**config.mk**
```make
export PLATFORM = asap7
export DESIGN_NAME = approx_pp_gen_cg_flat
export DESIGN_NICKNAME = d
export VERILOG_FILES = /design/src/rtl/approx_mult_pkg.sv /design/src/rtl/approx_pp_gen_cg_if.sv /design/src/rtl/clk_gate_icg.sv /design/src/rtl/approx_pp_gen_cg.sv /design/src/flat_wrapper.sv
export SDC_FILE = /design/constraint.sdc
export NUM_CORES = 1
export LEC_CHECK = 0
export BUFFER_PORTS_ARGS = -buffer_cell BUFx2_ASAP7_75t_R
export CAP_MARGIN = 20
export CORE_AREA = 2.5 2.5 9.7 15.3
export CORNER = BC
export CTS_BUF_LIST = BUFx8_ASAP7_75t_R
export DETAILED_ROUTE_END_ITERATION = 8
export DIE_AREA = 0 0 12.2 17.8
export PLACE_DENSITY_LB_ADDON = 0.08
export SLEW_MARGIN = 20
export SYNTH_ARGS = -nofsm -noshare
export SYNTH_HDL_FRONTEND = slang
export SYNTH_SLANG_ARGS = --single-unit
```
**constraint.sdc**
```tcl
# times in ps, capacitances in fF
create_clock -name clk -period 350 [get_ports clk]
set_input_delay 17.5 -clock clk [delete_from_list [all_inputs] [get_ports clk]]
set_output_delay 17.5 -clock clk [all_outputs]
set_load 1 [all_outputs]
```
**src/rtl/approx_mult_pkg.sv**
```systemverilog
// Shared constants and helpers for the approximate multiplier pipeline stages.
package approx_mult_pkg;

  localparam int DEF_WIDTH = 8;
  localparam int DEF_TRUNC = 4;
  localparam int DEF_CNT_W = 16;
  localparam logic [DEF_CNT_W-1:0] DEF_CNT_MAX = '1;

  // Row = multiplier bit index, col = multiplicand bit index.
  function automatic int pp_idx(input int row, input int col, input int width);
    return row * width + col;
  endfunction

  function automatic logic trunc_keep(input int row, input int col, input int trunc);
    return (row + col) >= trunc;
  endfunction

endpackage

```
**src/rtl/approx_pp_gen_cg_if.sv**
```systemverilog
// Operand-in / partial-product-out handshake bundle between the multiplier front end and the compressor tree.
interface approx_pp_gen_cg_if
  import approx_mult_pkg::*;
#(
  parameter int WIDTH = DEF_WIDTH
);
  logic                     in_valid;
  logic                     in_ready;
  logic [WIDTH-1:0]         in_a;
  logic [WIDTH-1:0]         in_b;
  logic                     out_valid;
  logic                     out_ready;
  logic [WIDTH*WIDTH-1:0]   pp_flat;
  logic                     zero_flag;

  modport master (
    output in_valid, in_a, in_b, out_ready,
    input  in_ready, out_valid, pp_flat, zero_flag
  );

  modport slave (
    input  in_valid, in_a, in_b, out_ready,
    output in_ready, out_valid, pp_flat, zero_flag
  );
endinterface

```
**src/rtl/clk_gate_icg.sv**
```systemverilog
// Behavioural integrated clock gate: enable latched while clk is low, so gclk never glitches.
module clk_gate_icg (
  input  logic clk,
  input  logic en,
  input  logic test_en,
  output logic gclk
);
  logic en_lat_q;

  always_latch begin
    if (!clk) en_lat_q <= en | test_en;
  end

  assign gclk = clk & en_lat_q;
endmodule

```
**src/rtl/approx_pp_gen_cg.sv**
```systemverilog
// Clock-gated AND-array partial-product stage; 1-cycle latency from accept to out_valid.
// Stalls (in_ready low, outputs frozen) while out_valid is held against out_ready low.
module approx_pp_gen_cg
  import approx_mult_pkg::*;
#(
  parameter int WIDTH = DEF_WIDTH,
  parameter int TRUNC = DEF_TRUNC,
  parameter int CNT_W = DEF_CNT_W
) (
  input  logic              clk,
  input  logic              rst_n,
  input  logic              test_en,
  approx_pp_gen_cg_if.slave bus,
  output logic              gate_en,
  output logic [CNT_W-1:0]  gated_cnt
);
  localparam logic [CNT_W-1:0] CNT_MAX = '1;

  logic [WIDTH-1:0]       a_q, a_d, b_q, b_d;
  logic                   held_valid_q, held_valid_d;
  logic                   zero_q, zero_d;
  logic                   out_valid_q, out_valid_d;
  logic [CNT_W-1:0]       cnt_q, cnt_d;
  logic                   gclk, accept, in_zero, same;
  logic [WIDTH*WIDTH-1:0] pp;

  assign bus.in_ready = !out_valid_q || bus.out_ready;
  assign accept       = bus.in_valid && bus.in_ready;
  assign in_zero      = (bus.in_a == '0) || (bus.in_b == '0);
  assign same         = held_valid_q && (bus.in_a == a_q) && (bus.in_b == b_q);
  assign gate_en      = accept && !in_zero && !same;

  clk_gate_icg u_icg (
    .clk     (clk),
    .en      (gate_en),
    .test_en (test_en),
    .gclk    (gclk)
  );

  always_comb begin
    a_d          = a_q;
    b_d          = b_q;
    held_valid_d = held_valid_q;
    zero_d       = zero_q;
    out_valid_d  = out_valid_q;
    cnt_d        = cnt_q;
    if (accept) begin
      zero_d      = in_zero;
      out_valid_d = 1'b1;
      if (gate_en) begin
        a_d          = bus.in_a;
        b_d          = bus.in_b;
        held_valid_d = 1'b1;
      end else if (cnt_q != CNT_MAX) begin
        cnt_d = cnt_q + CNT_W'(1);
      end
    end else if (bus.out_ready) begin
      out_valid_d = 1'b0;
    end
  end

  // The gate may be held open by test_en, so the operand regs still self-select on gate_en.
  always_ff @(posedge gclk or negedge rst_n) begin
    if (!rst_n) begin
      a_q <= '0;
      b_q <= '0;
    end else begin
      a_q <= a_d;
      b_q <= b_d;
    end
  end

  always_ff @(posedge clk or negedge rst_n) begin
    if (!rst_n) begin
      held_valid_q <= 1'b0;
      zero_q       <= 1'b1;
      out_valid_q  <= 1'b0;
      cnt_q        <= '0;
    end else begin
      held_valid_q <= held_valid_d;
      zero_q       <= zero_d;
      out_valid_q  <= out_valid_d;
      cnt_q        <= cnt_d;
    end
  end

  always_comb begin
    pp = '0;
    for (int i = 0; i < WIDTH; i++) begin
      for (int j = 0; j < WIDTH; j++) begin
        pp[pp_idx(i, j, WIDTH)] = !zero_q && a_q[j] && b_q[i] && trunc_keep(i, j, TRUNC);
      end
    end
  end

  assign bus.pp_flat   = pp;
  assign bus.zero_flag = zero_q;
  assign bus.out_valid = out_valid_q;
  assign gated_cnt     = cnt_q;
endmodule

```
**src/flat_wrapper.sv**
```systemverilog
// flat-port wrapper written by rule: the top's interface ports become plain ports
module approx_pp_gen_cg_flat import approx_mult_pkg::*;
#(
  parameter int WIDTH = DEF_WIDTH,
  parameter int TRUNC = DEF_TRUNC,
  parameter int CNT_W = DEF_CNT_W
)
  (clk, rst_n, test_en, gate_en, gated_cnt, bus_in_valid, bus_in_a, bus_in_b, bus_out_ready, bus_in_ready, bus_out_valid, bus_pp_flat, bus_zero_flag);
  approx_pp_gen_cg_if #(.WIDTH(WIDTH)) bus_i ();
  input  logic clk;
  input  logic rst_n;
  input  logic test_en;
  output logic gate_en;
  output logic [CNT_W-1:0] gated_cnt;
  input wire logic [$bits(bus_i.in_valid)-1:0] bus_in_valid;
  input wire logic [$bits(bus_i.in_a)-1:0] bus_in_a;
  input wire logic [$bits(bus_i.in_b)-1:0] bus_in_b;
  input wire logic [$bits(bus_i.out_ready)-1:0] bus_out_ready;
  output wire logic [$bits(bus_i.in_ready)-1:0] bus_in_ready;
  output wire logic [$bits(bus_i.out_valid)-1:0] bus_out_valid;
  output wire logic [$bits(bus_i.pp_flat)-1:0] bus_pp_flat;
  output wire logic [$bits(bus_i.zero_flag)-1:0] bus_zero_flag;
  assign bus_i.in_valid = bus_in_valid;
  assign bus_i.in_a = bus_in_a;
  assign bus_i.in_b = bus_in_b;
  assign bus_i.out_ready = bus_out_ready;
  assign bus_in_ready = bus_i.in_ready;
  assign bus_out_valid = bus_i.out_valid;
  assign bus_pp_flat = bus_i.pp_flat;
  assign bus_zero_flag = bus_i.zero_flag;
  approx_pp_gen_cg #(.WIDTH(WIDTH), .TRUNC(TRUNC), .CNT_W(CNT_W)) u_core (.clk(clk), .rst_n(rst_n), .test_en(test_en), .bus(bus_i), .gate_en(gate_en), .gated_cnt(gated_cnt));
endmodule
```
======== Yosys cells after proc, flatten, opt, wreduce, memory -nomap -nowiden ========
Cells that the tools add are included.
cells by class
  add/subtract/negate cells ............... 1
  multiply operators ...................... 0
  divide/modulo/power cells ............... 0
  magnitude comparators ................... 0
  equal/unequal tests ..................... 3
  shifts and indexed selects .............. 0
  mux-type cells .......................... 3
  bitwise gates (word level) .............. 3
  reduce and logical (&&, ||, !) cells .... 78
operators with widths
  kind                                                             count
  1-bit logical AND                                                67
  16-bit by 1-bit adder with 16-bit output, second input constant  1
  8-bit == test                                                    2
  8-bit logical NOT                                                2
  16-bit != test, second input constant                            1
  1-bit logical NOT                                                4
  1-bit 2-to-1 mux                                                 3
  3-bit AND reduction                                              1
  1-bit logical OR                                                 2
  2-bit AND reduction                                              1
  2-bit nonzero test                                               1
  1-bit AND                                                        1
  1-bit NOT                                                        1
  1-bit bitwise OR                                                 1
storage, ports and cells
  register bits ........................... 35
  latch bits .............................. 1
  RAM bits ................................ 0
  ROM bits ................................ 0
  output and inout bits ................... 84
  memories ................................ 0

======== Logic depth before layout (Yosys ltp) ========
Gate-level depths: netlist (run 1).
  depth in word-level cells ............... 7
  gate-level depth with buffers ........... 10
  mapped depth without buffers ............ 7

======== Cells and area by module ========
A second synthesis (run 1) with hierarchy kept.
second synthesis, totals
  cell total of the unflattened synthesis .. 273
  area total of the unflattened synthesis .. 34.948 µm²
by module, submodules not included
  module            instances  cells an instance  area an instance (µm²)  sequential area each (µm²)
  approx_pp_gen_cg  1          270                34.467                  13.268
  clk_gate_icg      1          3                  0.481                   0.000

==> impl_metrics.env, run 1 <==
export IMPL_synthTopCellsByArea="DFFASRHQNx1 (38%), AND3x1 (12%), XOR2x2 (5.9%), NOR2x1 (5.0%), INVx1 (4.7%)"
export IMPL_power_total_mw=0.7272
export IMPL_drc=0
export IMPL_synth_comb_area_leader="simple AND/OR/NAND/NOR gates"
export IMPL_finish_net_count=493
export IMPL_core_area_um2=88.53
export IMPL_start_util_pct=39.77
export IMPL_worstSetupEndpointType="latch"
export IMPL_use_m3_pct=13.05
export IMPL_hp_class="in -> reg"
export IMPL_crit_slowest_cell="DFFASRHQNx1"
export IMPL_dieArea_um2=217.2
export IMPL_drv_slew=0
export IMPL_yosys_top_cells_count="AND3x1 (47), INVx1 (38), DFFASRHQNx1 (35), BUFx2 (20), NOR2x1 (20)"
export IMPL_slowest_delay_ps=49
export IMPL_place_area_um2=45.05
export IMPL_grt_max_degree=36
export IMPL_multi_input_area_um2=17.63
export IMPL_setup_violations_final=0
export IMPL_fp_dieW_um=12.20
export IMPL_cts_tree="built"
export IMPL_clk_latency_ps=79
export IMPL_detail_route_wl_per_cell_um=1.943
export IMPL_stdcell_area_um2=51.90
export IMPL_fillCellCount=522
export IMPL_yosys_area_top_type="DFFASRHQNx1"
export IMPL_synth_simple_area_share_pct=30.60
export IMPL_place_hpwl_um=858.7
export IMPL_synthAdderAreaFrac_pct=0
export IMPL_grt_first_pass_wirelength_um=1693
export IMPL_yosysMostFrequentCell="AND3x1"
export IMPL_cp_cell_sequence="XOR2x2, AND4x1, AND3x1, AO21x1, INVx3, OR2x2"
export IMPL_fin_tns_setup_ps=0
export IMPL_cp_start_kind="register"
export IMPL_viasPerCell=5.528
export IMPL_drtAntennaViolNets=0
export IMPL_synth_flop_cell="DFFASRHQNx1"
export IMPL_p_per_area_nw_per_um2=14010
export IMPL_ir_drop_v=0.002981
export IMPL_use_m4_pct=3.054
export IMPL_place_congestion=0.5499
export IMPL_area_growth_synth_to_final_pct=47.41
export IMPL_worstPathMaxFanout=3
export IMPL_postSynth_asyncResetShare_pct=97.22
export IMPL_clk_pin_slew_ps=13
export IMPL_yosysWarnings=1
export IMPL_synth_ff_latch_count=36
export IMPL_post_cts_setup_buffers=0
export IMPL_relSlewSlack_pct=56.05
export IMPL_place_port_buffers=94
export IMPL_netlist_area_um2=35.21
export IMPL_diodes=0
export IMPL_die_h_um=17.80
export IMPL_crit_arrival_ps=238
export IMPL_grt_usage_pct=6.102
export IMPL_synth_top_cell_area_share_pct=37.68
export IMPL_worstPathRequired_ps=243
export IMPL_rsz0062_at_grt="no"
export IMPL_cp_num_buf_inv=1
export IMPL_layout_drive_gt1_share_pct=49.26
export IMPL_outcome="completed"
export IMPL_io_pins=105
export IMPL_avgSynthCellArea_um2=0.1295
export IMPL_p_leak_nw=28.89
export IMPL_synth_cell_types=31
export IMPL_drtIter0Drc=67
export IMPL_use_m2_pct=10.59
export IMPL_gr_max_usage_layer="M3"
export IMPL_hold_viol=0
export IMPL_synth_cells=272
export IMPL_synth_xor_area_share_pct=12.51
export IMPL_tightest_slew_ps=140.7
export IMPL_synth_compound_area_share_pct=6.957
export IMPL_seqCellArea_um2=13.49
export IMPL_cap_violations=0
export IMPL_via_count=3112
export IMPL_setup_slack_ps=4.432
export IMPL_drtPass1Iterations=2
export IMPL_first_global_vias=3099
export IMPL_critPathKind="reg -> latch"
export IMPL_clock_skew_ps=15.36
export IMPL_pre_cts_ws_ps=19.78
export IMPL_grt_overflow_total=0
export IMPL_critical_path_top_delay_family="simple AND/OR/NAND/NOR gates"
export IMPL_wl_um=1094
export IMPL_fp_row_count=46
==> where the power goes <==
part / total (mW) / switching (mW) / internal (mW)
clock: 0.177 / 0.0555 / 0.121
combinational: 0.309 / 0.137 / 0.172
sequential: 0.241 / 0.0545 / 0.187
==> metrics by stage <==
step	utilization, %	std cells	hold WS, ps
2_1_floorplan	-	315	-8.292
3_3_place_gp	50.89	483	18.67
3_5_place_dp	50.89	483	18.29
4_1_cts	58.63	563	1.292
5_1_grt	58.63	563	2.096
6_report	58.63	563	2.683
==> tightest hold or removal path, delay by kind of cell <==
| family | cells | cell delay (ps) |
|---|---|---|
| buffers and inverters | 4 | 45 |
| AND/OR/NAND/NOR | 2 | 19 |
==> cell type report <==
| type | instances | area share [%] |
|---|---|---|
| timing repair buffer | 171 | 24.24 |
| tie | 45 | 3.792 |
| clock buffer | 10 | 3.371 |
| clock inverter | 1 | 0.1404 |
| multi-input combinational | 169 | 33.96 |
| tap | 92 | 5.169 |
| inverter | 39 | 3.343 |
| sequential | 36 | 25.98 |
==> final timing paths <==
kind	from	slack, ps	cells past startpoint	endpoint
max in group gated	u_core.u_icg.en_lat_q	102	0	clock gate
setup reg to reg	u_core.a_q[3]	4	6	u_core.u_icg.en_lat_q
hold reg to reg	u_core.held_valid_q	38	1	u_core.held_valid_q
setup / recovery	u_core.a_q[3]	4	6	u_core.u_icg.en_lat_q
min in group gated	u_core.u_icg.en_lat_q	59	0	clock gate
min in group asynchronous	rst_n	12	7	u_core.bus.zero_flag
hold / removal	bus_out_ready	3	6	u_core.bus.out_valid
max in group asynchronous	rst_n	281	7	u_core.held_valid_q
==> flip-flops by register name (all words and copies together) (netlist names) <==
| signal | cells |
|---|---|
| u_core.u_icg.en_lat_q | 1 |
| u_core.held_valid_q | 1 |
| u_core.bus.out_valid | 1 |
| u_core.gated_cnt | 16 |
| u_core.a_q | 8 |
| u_core.bus.zero_flag | 1 |
| u_core.b_q | 8 |
==> per-layer routing <==
metal | wire length, µm | share of wire, % | vias to the layer above
M7 | 0 | 0 | -
M6 | 0 | 0 | 0
M5 | 72 | 6.6 | 2
M4 | 118 | 11 | 66
M3 | 556 | 51 | 174
M2 | 346 | 32 | 1654
M1 | - | - | 1216
==> cells in the final DEF (no fill, tap or decap), types with 8 or more instances in the layout <==
cell / n
BUFx2: 163
AND3x1: 47
INVx1: 38
DFFASRHQNx1: 35
TIEHIx1: 35
NOR2x1: 20
XOR2x2: 13
AO21x1: 13
AND2x2: 13
NAND2x1: 12
TIELOx1: 10
BUFx8: 10
XNOR2x2: 9
AND4x1: 8
BUFx3: 8
==> cells by family (layout without fill, tap and decap cells) <==
logic type | count (synthesis) | in the layout
AO/OA/AOI/OAI | 24 | 24
AND/OR/NAND/NOR | 118 | 118
flip-flops | 35 | 35
buffers and inverters | 65 | 221
latches | 1 | 1
XOR/XNOR | 27 | 27
other | 2 | 45
==> what timing repair did <==
item | CTS | global route
hold buffers | 69 | 0
endpoints found under the hold margin | 54 | 0
gates resized for setup | 0 | 0
No activity file was read; power rests on OpenSTA's default activity.
==> run 2: changes to the inputs <==
--- a/config.mk
+++ b/config.mk
@@ -9,3 +9,3 @@
 export CAP_MARGIN = 20
-export CORE_AREA = 2.5 2.5 9.7 15.3
+export CORE_AREA = 2.5 2.5 9.7 15.2
 export CORNER = BC
@@ -13,3 +13,3 @@
 export DETAILED_ROUTE_END_ITERATION = 8
-export DIE_AREA = 0 0 12.2 17.8
+export DIE_AREA = 0 0 12.2 17.7
 export PLACE_DENSITY_LB_ADDON = 0.08
@@ -18,2 +18,4 @@
 export SYNTH_HDL_FRONTEND = slang
+export SYNTH_HIERARCHICAL = 1
+export SYNTH_MINIMUM_KEEP_SIZE = 0
 export SYNTH_SLANG_ARGS = --single-unit
--- a/constraint.sdc
+++ b/constraint.sdc
@@ -4,2 +4,2 @@
 set_output_delay 17.5 -clock clk [all_outputs]
-set_load 1 [all_outputs]
+set_load 0.5 [all_outputs]
==> impl_metrics.env, run 2 <==
export IMPL_tightest_slew_ps=138.4
export IMPL_dieArea_um2=215.9
export IMPL_fin_tns_setup_ps=0
export IMPL_synth_ff_latch_count=36
export IMPL_cap_violations=0
export IMPL_yosys_area_top_type="DFFASRHQNx1"
export IMPL_postSynth_asyncResetShare_pct=97.22
export IMPL_area_growth_synth_to_final_pct=50.15
export IMPL_largest_reg_flops=16
export IMPL_wl_m2_um=372
export IMPL_hold_viol=0
export IMPL_drtAntennaViolNets=0
export IMPL_net_switching_power_mw=0.2286
export IMPL_place_hpwl_um=877.4
export IMPL_avgSynthCellArea_um2=0.1280
export IMPL_diodes=0
export IMPL_clk_pin_slew_ps=11
export IMPL_rrSetupSlack_ps=0
export IMPL_relSlewSlack_pct=56.76
export IMPL_io_pins=105
export IMPL_hold_path_endpoint="u_core/u_icg/en_lat_q"
export IMPL_timing_rr_start="u_core/a_q[5]"
export IMPL_worstPathMaxFanout=5
export IMPL_grt_usage_pct=6.266
export IMPL_clk_latency_ps=80
export IMPL_drtPass1Iterations=4
export IMPL_crit_arrival_ps=263
export IMPL_hp_class="in -> latch"
export IMPL_drv_slew=0
export IMPL_worstSetupEndpointType="latch"
export IMPL_fillCellCount=528
export IMPL_hold_ws_ps=0.6437
export IMPL_cp_start_kind="register"
export IMPL_outcome="completed"
export IMPL_place_port_buffers=94
export IMPL_synth_top_cell_area_share_pct=37.96
export IMPL_finish_net_count=500
export IMPL_cts_tree="built"
export IMPL_p_seq_share_pct=33.4
export IMPL_start_util_pct=39.48
export IMPL_worstPathRequired_ps=263
export IMPL_wl_um=1128
export IMPL_layout_commonest_cell="BUFx2"
export IMPL_cp_cell_sequence="XNOR2x2, OR4x1, OR5x1, OAI21x1, INVx1, OR2x6"
export IMPL_power_frac_comb_pct=40.1
export IMPL_cell_internal_pwr_mw=0.4653
export IMPL_yosys_top_cells_count="AND3x1 (49), INVx1 (41), DFFASRHQNx1 (35), BUFx2 (21), NOR2x1 (20)"
export IMPL_rr_endpoint="u_core/u_icg/en_lat_q"
export IMPL_wl_m3_um=568
export IMPL_setup_violations_final=0
export IMPL_critPathKind="reg -> latch"
export IMPL_grt_first_pass_wirelength_um=1717
export IMPL_via_count=3155
export IMPL_first_global_vias=3162
export IMPL_rsz0062_at_grt="no"
export IMPL_netlist_area_um2=34.95
export IMPL_slowest_delay_ps=44
export IMPL_place_area_um2=45.04
export IMPL_grt_max_degree=35
export IMPL_fp_row_count=46
export IMPL_hold_start="test_en"
export IMPL_synth_cells=273
export IMPL_stdcell_area_um2=52.47
export IMPL_place_congestion=0.5373
export IMPL_critical_path_top_delay_family="simple AND/OR/NAND/NOR gates"
export IMPL_hold_depth=4
export IMPL_p_per_area_nw_per_um2=13220
export IMPL_core_area_um2=88.53
export IMPL_drtIter0Drc=67
export IMPL_yosysMostFrequentCell="AND3x1"
export IMPL_fp_dieW_um=12.20
export IMPL_swShare_pct=32.95
export IMPL_drc=0
export IMPL_synth_flop_cell="DFFASRHQNx1"
export IMPL_synth_cell_types=30
export IMPL_yosysWarnings=34
export IMPL_layout_drive_gt1_share_pct=47.39
export IMPL_postCtsResizedCells=0
export IMPL_die_h_um=17.70
export IMPL_m4_length_um=125
export IMPL_worst_r2r_cell_count=6
export IMPL_detail_route_wl_per_cell_um=1.975
export IMPL_crit_slowest_cell="DFFASRHQNx1"
export IMPL_synthTopCellsByArea="DFFASRHQNx1 (38%), AND3x1 (12%), XNOR2x2 (6.0%), XNOR2x1 (5.5%), INVx1 (5.1%)"
export IMPL_viasPerCell=5.525
export IMPL_grt_overflow_total=0
export IMPL_p_leak_nw=29.09
export IMPL_clockPowerShare_pct=26.4
export IMPL_cp_num_buf_inv=1
export IMPL_clock_skew_ps=15.90
export IMPL_ir_drop_v=0.002956
export IMPL_final_cell_mix="BUFx2 (169), AND3x1 (49), INVx1 (42)"
run 2: logic make-up (layout without fill, tap and decap cells):
| kind of cell | after synthesis | in the layout | share of synthesized area, % |
|---|---|---|---|
| latches | 1 | 1 | 0.6258 |
| other cells | 2 | 45 | 0.2503 |
| compound gates | 28 | 28 | 8.344 |
| xor+xnor | 24 | 24 | 11.47 |
| flops | 35 | 35 | 37.96 |
| simple gates | 117 | 117 | 30.66 |
| buf+inv | 66 | 229 | 10.68 |
run 2: power groups by stage:
stage / logic [mW] / registers [mW] / clock network [mW]
finish: 0.279 / 0.232 / 0.183
floorplan: 0.178 / 0.223 / 0.0126
global route: 0.296 / 0.236 / 0.189
CTS: 0.282 / 0.232 / 0.185
global placement: 0.257 / 0.234 / 0.0126
detailed placement: 0.258 / 0.235 / 0.0126
run 2: stage by stage:
step / total power [mW] / utilization (%) / instances / setup WS [ps]
floorplan: 0.4134 / - / 316 / 0
CTS: 0.6986 / 59.27 / 571 / 0
global placement: 0.5038 / 50.87 / 484 / 0
detailed placement: 0.5050 / 50.87 / 484 / 0
finish: 0.6939 / 59.27 / 571 / 0
global route: 0.7208 / 59.27 / 571 / 0
run 2: tightest hold or removal path: stages:
cell,delay [ps]
BUFx2,10
BUFx2,11
BUFx2,12
OR2x6,14
run 2: area by class of cell:
class | count | area (µm²) | area share [%]
Inverter | 41 | 1.793 | 3.418
Sequential cell | 36 | 13.49 | 25.70
Clock buffer | 11 | 1.925 | 3.668
Clock inverter | 1 | 0.04374 | 0.08336
Tap cell | 92 | 2.683 | 5.113
Timing Repair Buffer | 176 | 12.93 | 24.65
Multi-Input combinational cell | 169 | 17.64 | 33.62
Tie cell | 45 | 1.968 | 3.751
run 2: repair_timing:
item	in CTS	in global routing
hold buffers	75	0
setup buffers	0	0
endpoints found under the setup margin	0	0
hold endpoints to repair	54	0
run 2: worst max-delay path by stage:
stage                     depth (start not counted)                    end     startpoint  slack, ps
after floorplan                                   8  u_core/u_icg/en_lat_q  u_core/b_q[1]          0
after global placement                            6  u_core/u_icg/en_lat_q  u_core/b_q[6]          0
after detailed placement                          6  u_core/u_icg/en_lat_q  u_core/b_q[6]          0
after CTS                                         6  u_core/u_icg/en_lat_q  u_core/b_q[6]          0
after global routing                              6  u_core/u_icg/en_lat_q  u_core/a_q[5]          0
final                                             6  u_core/u_icg/en_lat_q  u_core/a_q[5]          0
run 2: routing by layer:
| layer | share of wire [%] | GRT usage, % |
|---|---|---|
| M7 | 0 | 0 |
| M2 | 33 | 11.29 |
| M6 | 0 | 0 |
| M5 | 5.5 | 2.711 |
| M4 | 11 | 3.224 |
| M3 | 50 | 13.23 |
==> run 3: changes to the inputs <==
- SLEW_MARGIN: 20 -> 15
- clock period: 350 -> 450 ps (I/O delays scaled with it)
==> impl_metrics.env, run 3 (synthesized netlist as in run 2, its figures left out) <==
export IMPL_postCtsResizedCells=0
export IMPL_layout_commonest_cell="BUFx2"
export IMPL_worstSetupEndpointType="latch"
export IMPL_p_per_area_nw_per_um2=10350
export IMPL_worstPathRequired_ps=293
export IMPL_detail_route_wl_per_cell_um=1.998
export IMPL_crit_arrival_ps=254
export IMPL_worstPathMaxFanout=2
export IMPL_relSlewSlack_pct=63.59
export IMPL_rrSetupSlack_ps=39
export IMPL_place_congestion=0.5468
export IMPL_clk_pin_slew_ps=12
export IMPL_clk_latency_ps=80
export IMPL_wl_um=1139
export IMPL_tightest_slew_ps=116.5
export IMPL_first_global_vias=3060
export IMPL_fp_row_count=46
export IMPL_grt_usage_pct=6.333
export IMPL_fillCellCount=514
export IMPL_io_pins=105
export IMPL_die_h_um=17.70
export IMPL_start_util_pct=39.48
export IMPL_drc=0
export IMPL_setup_violations_final=0
export IMPL_grt_overflow_total=0
export IMPL_grt_max_degree=35
export IMPL_drv_slew=0
export IMPL_power_total_mw=0.5447
export IMPL_post_cts_setup_buffers=0
export IMPL_layout_drive_gt1_share_pct=47.49
export IMPL_wl_m3_um=572
export IMPL_cts_tree="built"
export IMPL_critPathKind="reg -> latch"
export IMPL_cp_start_kind="register"
export IMPL_cap_violations=0
export IMPL_rsz0062_at_grt="no"
export IMPL_place_port_buffers=94
export IMPL_finish_net_count=500
export IMPL_place_hpwl_um=865
export IMPL_m4_length_um=137
export IMPL_core_area_um2=88.53
export IMPL_p_leak_nw=29.36
export IMPL_via_count=3134
export IMPL_pre_cts_ws_ps=54.27
export IMPL_final_cell_mix="BUFx2 (169), AND3x1 (49), INVx1 (41)"
export IMPL_hold_viol=0
export IMPL_ir_drop_v=0.002676
export IMPL_area_growth_synth_to_final_pct=50.61
export IMPL_largest_reg_flops=16
export IMPL_diodes=0
export IMPL_viasPerCell=5.498
export IMPL_drtIter0Drc=61
export IMPL_dieArea_um2=215.9
export IMPL_wl_m2_um=361
export IMPL_fin_tns_setup_ps=0
export IMPL_clock_skew_ps=15.96
export IMPL_grt_first_pass_wirelength_um=1715
export IMPL_setup_slack_ps=38.65
export IMPL_fp_dieW_um=12.20
export IMPL_drtAntennaViolNets=0
export IMPL_hp_class="in -> latch"
export IMPL_drtPass1Iterations=4
export IMPL_outcome="completed"
-- run 3: cell count changes in the layout (fill, tap and decap cells not counted) --
| cell | change |
|---|---|
| BUFx12 | +1 |
| BUFx3 | -2 |
| BUFx6f | +1 |
| INVx1 | -1 |
-- run 3: power breakdown --
part | switching [mW] | leakage (nW) | internal [mW]
Combinational | 0.0962 | 23.3 | 0.122
Clock | 0.0425 | 1.73 | 0.103
Sequential | 0.0401 | 4.33 | 0.140
-- run 3: path summary, 6_finish.rpt --
kind,startpoint,endpoint,depth (start not counted)
max,u_core/a_q[5],u_core/u_icg/en_lat_q,6
min,test_en,u_core/u_icg/en_lat_q,4
max reg2reg,u_core/a_q[5],u_core/u_icg/en_lat_q,6
min reg2reg,u_core/held_valid_q,u_core/held_valid_q,1
max in group gated,u_core/u_icg/en_lat_q,clock gate,0
max in group asynchronous,rst_n,u_core/gated_cnt[0],6
min in group asynchronous,rst_n,u_core/bus.zero_flag,6
min in group gated,u_core/u_icg/en_lat_q,clock gate,0
-- run 3: routing by layer --
metal / track usage, % / vias to the layer above / part of all wire (%)
M1: - / 1226 / -
M2: 10.75 / 1665 / 32
M3: 13.16 / 181 / 50
M4: 3.850 / 62 / 12
M5: 3.166 / 0 / 6.0
M6: 0 / 0 / 0
M7: 0 / - / 0
-- run 3: cell type report --
cell class | count | area [µm²] | share of cell area (%)
Multi-Input combinational cell | 169 | 17.64 | 33.52
Inverter | 41 | 1.793 | 3.407
Sequential cell | 36 | 13.49 | 25.62
Tie cell | 45 | 1.968 | 3.740
Timing Repair Buffer | 176 | 13.14 | 24.96
Clock buffer | 11 | 1.925 | 3.657
Tap cell | 92 | 2.683 | 5.097
-- run 3: worst max-delay path, stage by stage, from the launching register on --
cell         delay, ps
DFFASRHQNx1         44
XNOR2x2             27
OR4x1               26
OR5x1               34
OAI21x1             12
INVx1               11
OR2x6               19
-- run 3: metrics by stage --
step,cells,area (µm²),utilization (%),hold WS (ps)
after floorplan,316,36.83,-,-3.292
after global placement,482,44.86,50.68,18.06
after detailed placement,484,45.24,51.10,17.65
after CTS,570,52.63,59.45,5.020
after global routing,570,52.63,59.45,4.875
final,570,52.63,59.45,6.142
-- run 3: timing repair --
item,4_1_cts,5_1_grt
hold buffers,75,0
setup endpoints to repair,0,0
endpoints found under the hold margin,54,0
